[src/rtl/apb_pkg.sv]
// rtl/apb_pkg.sv - shared APB state encoding, default widths and command record
package apb_pkg;

    localparam int APB_ADDR_W = 32;
    localparam int APB_DATA_W = 32;

    // Encoding is shared with apb_comp, so the values are fixed.
    typedef enum logic [1:0] {
        IDLE   = 2'b00,
        SETUP  = 2'b01,
        ACCESS = 2'b10
    } apb_state_e;

    typedef struct packed {
        logic                    write;
        logic [APB_ADDR_W-1:0]   addr;
        logic [APB_DATA_W-1:0]   wdata;
        logic [APB_DATA_W/8-1:0] strb;
        logic [2:0]              prot;
    } apb_cmd_t;

endpackage

[src/rtl/apb_requester.sv]
// rtl/apb_requester.sv - APB5 requester: single-beat commands to SETUP/ACCESS transfers
//
// Ports:
//   pclk, preset_n                 clock, asynchronous active-low reset
//   cmd_valid/cmd_ready            command handshake (write, addr, wdata, strb, prot)
//   rsp_valid/rsp_rdata/rsp_err    one-cycle completion pulse, read data, error
//   psel/penable/pwrite/paddr/pwdata/pstrb/pprot   APB requester outputs (registered)
//   prdata/pready/pslverr          APB completer inputs
//
// Build option: APB_TIMEOUT_EN adds an 8-bit ACCESS wait counter that aborts a
// transfer after TIMEOUT_CYCLES cycles of pready low and reports it as an error.
module apb_requester
    import apb_pkg::*;
#(
    parameter int ADDR_W         = APB_ADDR_W,
    parameter int DATA_W         = APB_DATA_W,
    parameter int TIMEOUT_CYCLES = 16
) (
    input  logic                pclk,
    input  logic                preset_n,
    input  logic                cmd_valid,
    output logic                cmd_ready,
    input  logic                cmd_write,
    input  logic [ADDR_W-1:0]   cmd_addr,
    input  logic [DATA_W-1:0]   cmd_wdata,
    input  logic [DATA_W/8-1:0] cmd_strb,
    input  logic [2:0]          cmd_prot,
    output logic                rsp_valid,
    output logic [DATA_W-1:0]   rsp_rdata,
    output logic                rsp_err,
    output logic                psel,
    output logic                penable,
    output logic                pwrite,
    output logic [ADDR_W-1:0]   paddr,
    output logic [DATA_W-1:0]   pwdata,
    output logic [DATA_W/8-1:0] pstrb,
    output logic [2:0]          pprot,
    input  logic [DATA_W-1:0]   prdata,
    input  logic                pready,
    input  logic                pslverr
);

    localparam int STRB_W = DATA_W / 8;

    apb_state_e          state_q, state_d;
    logic                psel_q, psel_d;
    logic                penable_q, penable_d;
    logic                pwrite_q, pwrite_d;
    logic [ADDR_W-1:0]   paddr_q, paddr_d;
    logic [DATA_W-1:0]   pwdata_q, pwdata_d;
    logic [STRB_W-1:0]   pstrb_q, pstrb_d;
    logic [2:0]          pprot_q, pprot_d;
    logic                rsp_valid_q, rsp_valid_d;
    logic                rsp_err_q, rsp_err_d;
    logic [DATA_W-1:0]   rsp_rdata_q, rsp_rdata_d;
    logic                cmd_fire;

`ifdef APB_TIMEOUT_EN
    localparam logic [7:0] TIMEOUT_LAST = 8'(TIMEOUT_CYCLES - 1);
    logic [7:0]          wait_cnt_q, wait_cnt_d;
`endif

    always_comb begin
        state_d     = state_q;
        pwrite_d    = pwrite_q;
        paddr_d     = paddr_q;
        pwdata_d    = pwdata_q;
        pstrb_d     = pstrb_q;
        pprot_d     = pprot_q;
        rsp_valid_d = 1'b0;
        rsp_err_d   = rsp_err_q;
        rsp_rdata_d = rsp_rdata_q;
`ifdef APB_TIMEOUT_EN
        wait_cnt_d  = wait_cnt_q;
`endif

        // Accepting in the completing ACCESS cycle is what lets psel stay high
        // across back-to-back transfers.
        cmd_ready = (state_q == IDLE) || ((state_q == ACCESS) && pready);
        cmd_fire  = cmd_valid && cmd_ready;

        case (state_q)
            IDLE: begin
                if (cmd_fire) begin
                    state_d = SETUP;
                end
            end
            SETUP: begin
                state_d = ACCESS;
`ifdef APB_TIMEOUT_EN
                wait_cnt_d = 8'd0;
`endif
            end
            ACCESS: begin
                if (pready) begin
                    rsp_valid_d = 1'b1;
                    rsp_err_d   = pslverr;
                    rsp_rdata_d = pwrite_q ? '0 : prdata;
                    state_d     = cmd_fire ? SETUP : IDLE;
                end
`ifdef APB_TIMEOUT_EN
                else if (wait_cnt_q == TIMEOUT_LAST) begin
                    // Abort: report as an error with no data.
                    rsp_valid_d = 1'b1;
                    rsp_err_d   = 1'b1;
                    rsp_rdata_d = '0;
                    state_d     = IDLE;
                end else begin
                    wait_cnt_d = wait_cnt_q + 8'd1;
                end
`endif
            end
            default: begin
                state_d = IDLE;
            end
        endcase

        if (cmd_fire) begin
            pwrite_d = cmd_write;
            paddr_d  = cmd_addr;
            pwdata_d = cmd_write ? cmd_wdata : '0;
            pstrb_d  = cmd_write ? cmd_strb : '0;
            pprot_d  = cmd_prot;
        end

        // Bus strobes are registered copies of the next state.
        psel_d    = (state_d != IDLE);
        penable_d = (state_d == ACCESS);
    end

    always_ff @(posedge pclk or negedge preset_n) begin
        if (!preset_n) begin
            state_q     <= IDLE;
            psel_q      <= 1'b0;
            penable_q   <= 1'b0;
            pwrite_q    <= 1'b0;
            paddr_q     <= '0;
            pwdata_q    <= '0;
            pstrb_q     <= '0;
            pprot_q     <= '0;
            rsp_valid_q <= 1'b0;
            rsp_err_q   <= 1'b0;
            rsp_rdata_q <= '0;
        end else begin
            state_q     <= state_d;
            psel_q      <= psel_d;
            penable_q   <= penable_d;
            pwrite_q    <= pwrite_d;
            paddr_q     <= paddr_d;
            pwdata_q    <= pwdata_d;
            pstrb_q     <= pstrb_d;
            pprot_q     <= pprot_d;
            rsp_valid_q <= rsp_valid_d;
            rsp_err_q   <= rsp_err_d;
            rsp_rdata_q <= rsp_rdata_d;
        end
    end

`ifdef APB_TIMEOUT_EN
    always_ff @(posedge pclk or negedge preset_n) begin
        if (!preset_n) begin
            wait_cnt_q <= 8'd0;
        end else begin
            wait_cnt_q <= wait_cnt_d;
        end
    end
`endif

    assign psel      = psel_q;
    assign penable   = penable_q;
    assign pwrite    = pwrite_q;
    assign paddr     = paddr_q;
    assign pwdata    = pwdata_q;
    assign pstrb     = pstrb_q;
    assign pprot     = pprot_q;
    assign rsp_valid = rsp_valid_q;
    assign rsp_err   = rsp_err_q;
    assign rsp_rdata = rsp_rdata_q;

endmodule

[config.mk]
export PLATFORM = asap7
export DESIGN_NAME = apb_requester
export DESIGN_NICKNAME = d
export VERILOG_FILES = /design/src/rtl/apb_pkg.sv /design/src/rtl/apb_requester.sv
export SDC_FILE = /design/constraint.sdc
export NUM_CORES = 1
export LEC_CHECK = 0
export BUFFER_PORTS_ARGS = -buffer_cell BUFx2_ASAP7_75t_R
export CORE_MARGIN = 3
export CORE_UTILIZATION = 46
export CORNER = BC
export DETAILED_ROUTE_END_ITERATION = 10
export PLACE_DENSITY_LB_ADDON = 0.15
export SYNTH_ARGS = -nofsm -noshare
export SYNTH_HDL_FRONTEND = slang
export SYNTH_SLANG_ARGS = --single-unit
[constraint.sdc]
# times in ps, capacitances in fF
create_clock -name pclk -period 150 [get_ports pclk]
set_input_delay 30 -clock pclk [delete_from_list [all_inputs] [get_ports pclk]]
set_output_delay 30 -clock pclk [all_outputs]
set_load 10 [all_outputs]
==> flow_metrics.py, run 1 <==
metrics = {
    "status": {
        "outcome": "complete, but fails checks",
        "violations": "setup timing",
    },
    "logic_synthesis": {
        "syn_inst": 501,
        "synth_area_per_cell_sq_um": 0.143,
        "async_flop_share_pct": 100,
        "yosysWarnings": 1,
        "ys_top_cells_by_count": "INVx1 (110), DFFASRHQNx1 (109), AO21x1 (71), AND2x2 (66), AND3x1 (38)",
        "ys_seq_area_share_pct": 57.8,
        "synth_cell_types": 16,
        "synth_most_common_cell": "INVx1",
        "synth_seq_cells": 109,
        "dominantRegCellSynth": "DFFASRHQNx1",
        "yosysTopAreaCell": "DFFASRHQNx1",
        "yosys-top-cells-area": "DFFASRHQNx1 (58%), AO21x1 (8.7%), AND2x2 (8.1%)",
        "synth_area_sq_um": 71.5,
        "synth_top_area_share_pct": 57.8,
    },
    "cells_and_area": {
        "fill_cells": 680,
        "diodes": 0,
        "fin_util_pct": 77.4,
        "final_area_sq_um": 117,
        "finalNetCount": 1056,
        "post_route_cells_drive_above_1_share_pct": 56.2,
        "syn_to_final_growth_pct": 63.3,
    },
    "routing": {
        "vias_per_cell": 6.07,
        "post_drt_wl_per_cell_um": 2.36,
        "ant_nets": 0,
        "drc": 0,
        "firstDrtPassIters": 4,
        "via_count": 6323,
        "drtIter0Drc": 147,
        "wl_m3_um": 1100,
        "wl_m2_um": 662,
        "wl_m4_um": 455,
        "finalWirelength_um": 2460,
    },
    "power_and_ir_drop": {
        "p_per_area_mw_per_mm2": 50300,
        "ir_drop_mv": 11.7,
        "total_power_w": 0.00587,
        "p_leak_nw": 66.0,
    },
    "global_route": {
        "grt_max_degree": 38,
        "track_usage_pct": 7.98,
        "grt_pass1_vias": 5949,
        "grt_first_pass_wirelength_um": 3380,
        "overflow": 0,
    },
    "sta": {
        "period_needed_ps": 178,
        "skew_ps": 2.78,
        "holdWs_ps": 2.51,
        "maxSlewHeadroom_pct": 83.9,
        "max_freq_mhz": 5630,
        "finalCritPeriodShare_pct": 118,
        "rsz0062_at_grt": "yes",
        "worst_pin_slew_ps": 51.6,
        "hold_viol_final": 0,
        "worst_slack_ps": -27.6,
        "finalSetupTns_ps": -2337,
        "setup_viol": 210,
        "maxSlewViolCount": 0,
    },
    "worst_setup_path": {
        "cp-start-kind": "flop",
        "worstSetupStartpoint": "penable",
        "critPathSlowestCell": "DFFASRHQNx1",
        "crit_family": "buffers and inverters",
        "cp_cell_sequence": "OA21x2 -> BUFx6f -> NAND2x2 -> BUFx6f -> BUFx12f -> AO21x1",
        "max_stage_delay_ps": 49,
        "cp.required_ps": 187,
        "cp.arrival_ps": 215,
        "cp_num_buf_inv": 3,
        "crit_fanout": 16,
        "r2r_start": "penable",
        "critPathCaptureType": "flop",
        "crit_top_cell": "BUFx6f",
        "criticalPathCategory": "flop to flop",
    },
    "placed_design": {
        "post_dp_cell_area_sq_um": 94.7,
        "dpl.hpwl_um": 1720,
        "gp_congestion": 0.558,
        "io_buffers": 217,
    },
    "clock_network": {
        "cts_made_buffers": 9,
        "cts_max_level": 3,
        "cts_tree": "done",
        "worstSkewPairLatency_ps": 49,
        "clkSinkCount": 109,
        "cts_root_buf": "BUFx4",
        "clkTransAtPathRegs_ps": 22,
        "ctsLongestPathBuffers": 2,
    },
    "run": {
        "cap_viol_max_count": 0,
    },
    "die": {
        "core-area_sq_um": 151,
        "die_w_um": 18.5,
        "start_util_pct": 47.4,
        "die_height_um": 18.5,
        "dieArea_sq_um": 341,
        "ios": 218,
        "rows": 45,
    },
    "min_path": {
        "worstHoldStart": "cmd_addr[10]",
        "min_path_type": "primary input to flop",
    },
}
[cell usage in the layout (no fill, tap or decap), drive strengths merged]
cell       synthesis  layout
TIEHI              1     109
AND3              38      38
AND2              66      66
OR3               33      33
DFFASRHQN        109     109
BUF               31     371
OA21              36      36
AO221              1       1
OR2                2       2
AO21              71      71
NAND2              2       2
INV              111     114
[registers in the layout, indices dropped and copies added (netlist names)]
name       cells
rsp_err        1
pprot          3
penable        1
rsp_valid      1
pwrite         1
paddr         32
psel           1
pstrb          4
state_q        1
pwdata        32
rsp_rdata     32
[layer usage]
metal  GRT usage (%)  share of wire [%]
M7                 0                  0
M6                 0                  0
M5              5.52                9.9
M4              6.61                 19
M3              14.0                 45
M2              13.8                 27
[per-stage QoR]
stage,instances,worst slack [ps]
final,1042,-27.6
after global routing,1042,-31.4
after CTS,995,-24.7
after detailed placement,909,-12.4
after global placement,909,-8.95
after floorplan,609,-34.0
[worst register-to-register path: stages (launching register included)]
cell	delay, ps
DFFASRHQNx1	49
OA21x2	24
BUFx6f	14
NAND2x2	18
BUFx6f	24
BUFx12f	18
AO21x1	20
[worst paths after layout]
kind                            cells after the start         end  slack [ps]
max in group asynchronous                           3   paddr[14]         116
worst max-delay path                                6   pwdata[0]         -28
min in group asynchronous                           3   rsp_valid          12
worst max register to register                      6   pwdata[0]         -28
worst min-delay path                                3   paddr[10]           3
worst min register to register                      2  pwdata[30]          50
[where the power goes]
part	internal [W]	total [W]	leakage [nW]	switching (W)
registers	0.00143	0.00158	12.5	0.000148
logic	0.00160	0.00365	52.0	0.00206
clock network	0.000288	0.000639	1.49	0.000350
total	0.00332	0.00587	66.0	0.00255
[timing repair]
action / CTS / global route
hold endpoints to repair: 45 / 19
setup buffers: 27 / 21
endpoints found under the setup margin: 214 / 214
pin swaps: 4 / 26
hold buffers: 39 / 19
gates resized for setup: 367 / 65
cloned: 4 / 8
[final cells by class]
class / count / area (sq um) / share of cell area [%]
flip-flops and latches: 109 / 41.3 / 35.4
repair buffers: 357 / 37.8 / 32.3
multi-input cells: 249 / 22.7 / 19.4
inverters: 111 / 5.72 / 4.89
tie cells: 109 / 4.77 / 4.08
well taps: 90 / 2.62 / 2.25
clock buffers: 14 / 1.71 / 1.46
clock inverters: 2 / 0.160 / 0.137
repair inverters: 1 / 0.0875 / 0.0749
[logic make-up after synthesis]
| kind of cell | after synthesis | synth area share, % |
|---|---|---|
| buffers and inverters | 142 | 10.8 |
| and+or+nand+nor | 141 | 17.3 |
| DFF | 109 | 57.8 |
| AOI/OAI and AO/OA | 108 | 14.0 |
| other | 1 | 0.0612 |
Note: power is estimated with default switching activity, not from simulation.
==> run 2: changes to the inputs <==
- CORE_ASPECT_RATIO: not set -> 1.4
==> run 2 against run 1 <==
The run still ends with setup timing unresolved. Die area rose by 0.62%. Clock skew rose by 0.88 ps. Hold slack got worse by 1.5 ps. Flip-flop and latch count is the same. Critical path type is now flop to output port. Largest cell class unchanged. Largest power group unchanged. Highest routed layer unchanged.
==> flow_metrics.py, run 2 (same netlist as run 1, synthesis figures left out) <==
metrics = {
    "status": {
        "outcome": "complete, but fails checks",
        "violations": "setup timing",
    },
    "clock_network": {
        "clkTransAtPathRegs_ps": 24,
        "worstSkewPairLatency_ps": 50,
        "cts_max_level": 3,
        "ctsLongestPathBuffers": 2,
        "cts_tree": "done",
        "cts_root_buf": "BUFx4",
        "clkSinkCount": 109,
        "cts_made_buffers": 9,
    },
    "sta": {
        "skew_ps": 3.66,
        "period_needed_ps": 183,
        "worst_pin_slew_ps": 47.6,
        "hold_viol_final": 0,
        "holdWs_ps": 1.03,
        "worst_slack_ps": -32.9,
        "rsz0062_at_grt": "yes",
        "setup_viol": 212,
        "finalCritPeriodShare_pct": 122,
        "maxSlewViolCount": 0,
        "finalSetupTns_ps": -2395,
        "max_freq_mhz": 5470,
        "maxSlewHeadroom_pct": 85.1,
    },
    "worst_setup_path": {
        "cp.required_ps": 120,
        "worstSetupStartpoint": "penable",
        "cp-start-kind": "flop",
        "crit_fanout": 3,
        "criticalPathCategory": "flop to output port",
        "r2r_start": "penable",
        "cp.arrival_ps": 153,
        "critPathCaptureType": "output port",
    },
    "global_route": {
        "track_usage_pct": 8.44,
        "overflow": 0,
        "grt_pass1_vias": 6190,
        "grt_max_degree": 31,
        "grt_first_pass_wirelength_um": 3630,
    },
    "power_and_ir_drop": {
        "ir_drop_mv": 27.2,
        "p_per_area_mw_per_mm2": 49500,
        "p_leak_nw": 70.0,
    },
    "cells_and_area": {
        "final_common_cell": "BUFx2",
        "final_cell_mix": "BUFx2 (166), BUFx6f (130), DFFASRHQNx1 (109), TIEHIx1 (109), AO21x1 (71)",
        "finalNetCount": 1073,
        "syn_to_final_growth_pct": 68.9,
        "fill_cells": 608,
        "register_area_sq_um": 41.3,
        "final_cells": 1075,
        "fin_util_pct": 80.6,
        "post_route_cells_drive_above_1_share_pct": 56.8,
        "multi_input_area_sq_um": 24.4,
        "diodes": 0,
    },
    "die": {
        "dieArea_sq_um": 343,
        "die_height_um": 20.8,
        "ios": 218,
        "rows": 53,
        "core-area_sq_um": 150,
        "start_util_pct": 47.7,
        "die_w_um": 16.5,
    },
    "routing": {
        "finalWirelength_um": 2610,
        "ant_nets": 0,
        "vias_per_cell": 6.08,
        "drc": 0,
        "post_drt_wl_per_cell_um": 2.43,
        "wl_m3_um": 1240,
        "drtIter0Drc": 140,
        "wl_m4_um": 446,
        "firstDrtPassIters": 4,
        "via_count": 6533,
        "wl_m2_um": 685,
    },
    "min_path": {
        "worstHoldStart": "cmd_wdata[19]",
        "min_path_type": "primary input to flop",
    },
    "placed_design": {
        "placed_cells": 930,
        "gp_congestion": 0.553,
        "io_buffers": 217,
        "dpl.hpwl_um": 1820,
    },
    "run": {
        "cap_viol_max_count": 0,
    },
}
run 2: report_power, final:
part	switching (W)	total, W	internal [W]	leakage (nW)
logic	0.00209	0.00375	0.00166	56.0
registers	0.000142	0.00157	0.00143	12.5
clock network	0.000368	0.000656	0.000288	1.56
total	0.00260	0.00598	0.00338	70.0
run 2: path summary, 6_finish.rpt:
path | endpoint | slack (ps) | depth (start not counted)
min in group asynchronous | pwdata[2] | 10 | 3
worst max register to register | pwdata[20] | -30 | 7
worst min-delay path | pwdata[19] | 1 | 3
max in group asynchronous | pwdata[3] | 114 | 3
worst max-delay path | penable | -33 | 4
worst min register to register | pwdata[31] | 50 | 2
run 2: layout make-up:
cell class	count	area share, %
Sequential cell	109	34.2
Timing Repair Buffer	374	32.5
Multi-Input combinational cell	249	20.2
Inverter	111	4.71
Tie cell	109	3.95
Tap cell	106	2.56
Clock buffer	13	1.35
Clock inverter	3	0.410
Timing Repair inverter	1	0.0724
run 2: critical path, stage by stage (launching register included):
cell and delay, ps:
DFFASRHQNx1 49, BUFx3 19, INVx2 6, BUFx3 13, BUFx6f 15
run 2: through the flow:
step / worst slack (ps) / power, W / area [sq um]
floorplan: -34.0 / 0.00365 / 76.3
global placement: -4.93 / 0.00426 / 95.5
detailed placement: -6.58 / 0.00428 / 95.5
CTS: -33.7 / 0.00581 / 116
global route: -38.3 / 0.00612 / 121
finish: -32.9 / 0.00598 / 121
run 2: metal layers:
| layer | vias up | track usage (%) | part of all wire, % |
|---|---|---|---|
| M1 | 2361 | - | - |
| M2 | 3451 | 13.7 | 26 |
| M3 | 571 | 16.6 | 48 |
| M4 | 150 | 6.66 | 17 |
| M5 | 0 | 4.75 | 9.1 |
| M6 | 0 | 0 | 0 |
| M7 | - | 0 | 0 |
run 2: repair_timing:
action	CTS	global route
pin swaps	17	18
endpoints found under the hold margin	47	20
hold buffers	37	20
endpoints found under the setup margin	214	214
cloned	15	0
setup buffers	36	26
gates resized for setup	407	63
==> run 3: changes to the inputs <==
- CORE_UTILIZATION: 46 -> 30
- clock period: 150 -> 190 ps (I/O delays scaled with it)
==> run 3 against run 2 <==
The run now ends clean. Clock power shrank 24%. First-iteration DRC count shrank 4.3%. Non-clock buffer count shrank 129. Total power shrank 35%. Flip-flop and latch count is the same. Die area grew 35%. Combinational power shrank 42%.
==> flow_metrics.py, run 3 (same netlist as run 1, synthesis figures left out) <==
metrics = {
    "status": {
        "outcome": "complete, no violations",
    },
    "worst_setup_path": {
        "cp.required_ps": 152,
        "r2r-end": "paddr[30]",
        "cp-start-kind": "flop",
        "criticalPathCategory": "flop to output port",
        "crit_fanout": 3,
        "reg2reg_depth": 8,
        "critPathCaptureType": "output port",
        "cp.arrival_ps": 152,
        "regToRegSetupSlack_ps": 0.6,
        "r2r_start": "penable",
    },
    "cells_and_area": {
        "final_common_cell": "BUFx2",
        "post_route_cells_drive_above_1_share_pct": 43.9,
        "register_area_sq_um": 41.3,
        "multi_input_area_sq_um": 22.4,
        "fill_cells": 1255,
        "finalNetCount": 943,
        "final_cell_mix": "BUFx2 (223), INVx1 (109), DFFASRHQNx1 (109), TIEHIx1 (109), AO21x1 (71)",
        "syn_to_final_growth_pct": 39.3,
        "diodes": 0,
    },
    "routing": {
        "finalWirelength_um": 2250,
        "vias_per_cell": 5.68,
        "drc": 0,
        "drtIter0Drc": 134,
        "firstDrtPassIters": 3,
        "ant_nets": 0,
        "via_count": 5511,
        "post_drt_wl_per_cell_um": 2.32,
    },
    "global_route": {
        "grt_pass1_vias": 5412,
        "track_usage_pct": 5.75,
        "grt_first_pass_wirelength_um": 3270,
        "overflow": 0,
        "grt_max_degree": 73,
    },
    "clock_network": {
        "cts_max_level": 3,
        "cts_tree": "done",
        "clkSinkCount": 109,
        "cts_made_buffers": 9,
        "cts_root_buf": "BUFx4",
        "ctsLongestPathBuffers": 2,
        "worstSkewPairLatency_ps": 51,
        "clkTransAtPathRegs_ps": 21,
    },
    "die": {
        "dieArea_sq_um": 462,
        "core-area_sq_um": 232,
        "rows": 66,
        "ios": 218,
        "die_height_um": 24.3,
        "start_util_pct": 30.8,
        "die_w_um": 19.0,
    },
    "sta": {
        "holdWs_ps": 4.38,
        "setup_viol": 0,
        "maxSlewViolCount": 0,
        "rsz0062_at_grt": "yes",
        "finalCritPeriodShare_pct": 99.8,
        "period_needed_ps": 190,
        "hold_viol_final": 0,
        "max_freq_mhz": 5270,
        "maxSlewHeadroom_pct": 65.9,
        "finalSetupTns_ps": 0,
        "skew_ps": 4.13,
        "worst_pin_slew_ps": 109,
    },
    "power_and_ir_drop": {
        "total_power_w": 0.00388,
        "ir_drop_mv": 7.21,
        "p_leak_nw": 48.0,
        "p_seq_share_pct": 31.2,
        "p_per_area_mw_per_mm2": 39000,
        "pwr-share-comb_pct": 56.0,
        "clkPwrFrac_pct": 12.8,
        "power.switching_w": 0.00183,
        "switching_share_pct": 47.0,
        "intPower_w": 0.00206,
    },
    "min_path": {
        "min_path_type": "primary input to flop",
        "min_to": "psel",
        "worstHoldPathCells": 2,
        "worstHoldStart": "cmd_valid",
    },
    "placed_design": {
        "dpl.hpwl_um": 1790,
        "gp_congestion": 0.548,
        "io_buffers": 217,
    },
    "run": {
        "cap_viol_max_count": 0,
    },
}
[run 3: timing repair]
item / CTS / global route
cloned: 1 / 1
endpoints found under the hold margin: 11 / 0
gates resized for setup: 14 / 3
pin swaps: 11 / 14
setup endpoints to repair: 2 / 74
hold buffers: 5 / 0
setup buffers: 2 / 5
[run 3: final cells by class]
type / count / area share, %
multi-input cells: 249 / 22.5
flip-flops and latches: 109 / 41.5
repair buffers: 245 / 20.5
clock buffers: 16 / 1.84
tie cells: 109 / 4.79
well taps: 132 / 3.86
inverters: 111 / 4.99
[run 3: per-layer routing]
layer | vias up | routed length [um] | track usage (%) | part of all wire [%]
M7 | - | 0 | 0 | 0
M6 | 0 | 0 | 0 | 0
M5 | 0 | 214 | 3.52 | 9.5
M4 | 104 | 467 | 6.24 | 21
M3 | 379 | 849 | 9.17 | 38
M2 | 2927 | 721 | 10.1 | 32
M1 | 2101 | - | - | -
[run 3: per-stage QoR]
stage          instance area (sq um)  util, %  setup WS [ps]  std cells
2_1_floorplan                   76.2        -           1.93        609
3_3_place_gp                    95.4     41.1           14.3        941
3_5_place_dp                    95.4     41.1           12.9        941
6_report                        99.6     43.0          0.387        971
5_1_grt                         99.6     43.0          -6.55        971
4_1_cts                         98.6     42.5          -8.86        965
[run 3: worst max-delay path: stages, from the launching register on]
cell and delay, ps:
DFFASRHQNx1 46, BUFx3 17, OA21x2 20, BUFx6f 18
[run 3: power by group through the flow]
stage	Sequential, W	Combinational [W]	Clock, W
final	0.00121	0.00217	0.000496
after CTS	0.00121	0.00218	0.000510
after floorplan	0.00123	0.00165	0
after global placement	0.00124	0.00213	0
after detailed placement	0.00124	0.00214	0
after global routing	0.00122	0.00226	0.000534
[run 3: worst max path at each step]
stage	to	slack, ps	start
after CTS	cmd_ready	-9	penable
after floorplan	pwdata[10]	2	penable
after global routing	cmd_ready	-7	penable
after global placement	pwdata[10]	14	pready
after detailed placement	rsp_rdata[6]	13	penable
final	cmd_ready	0.4	penable
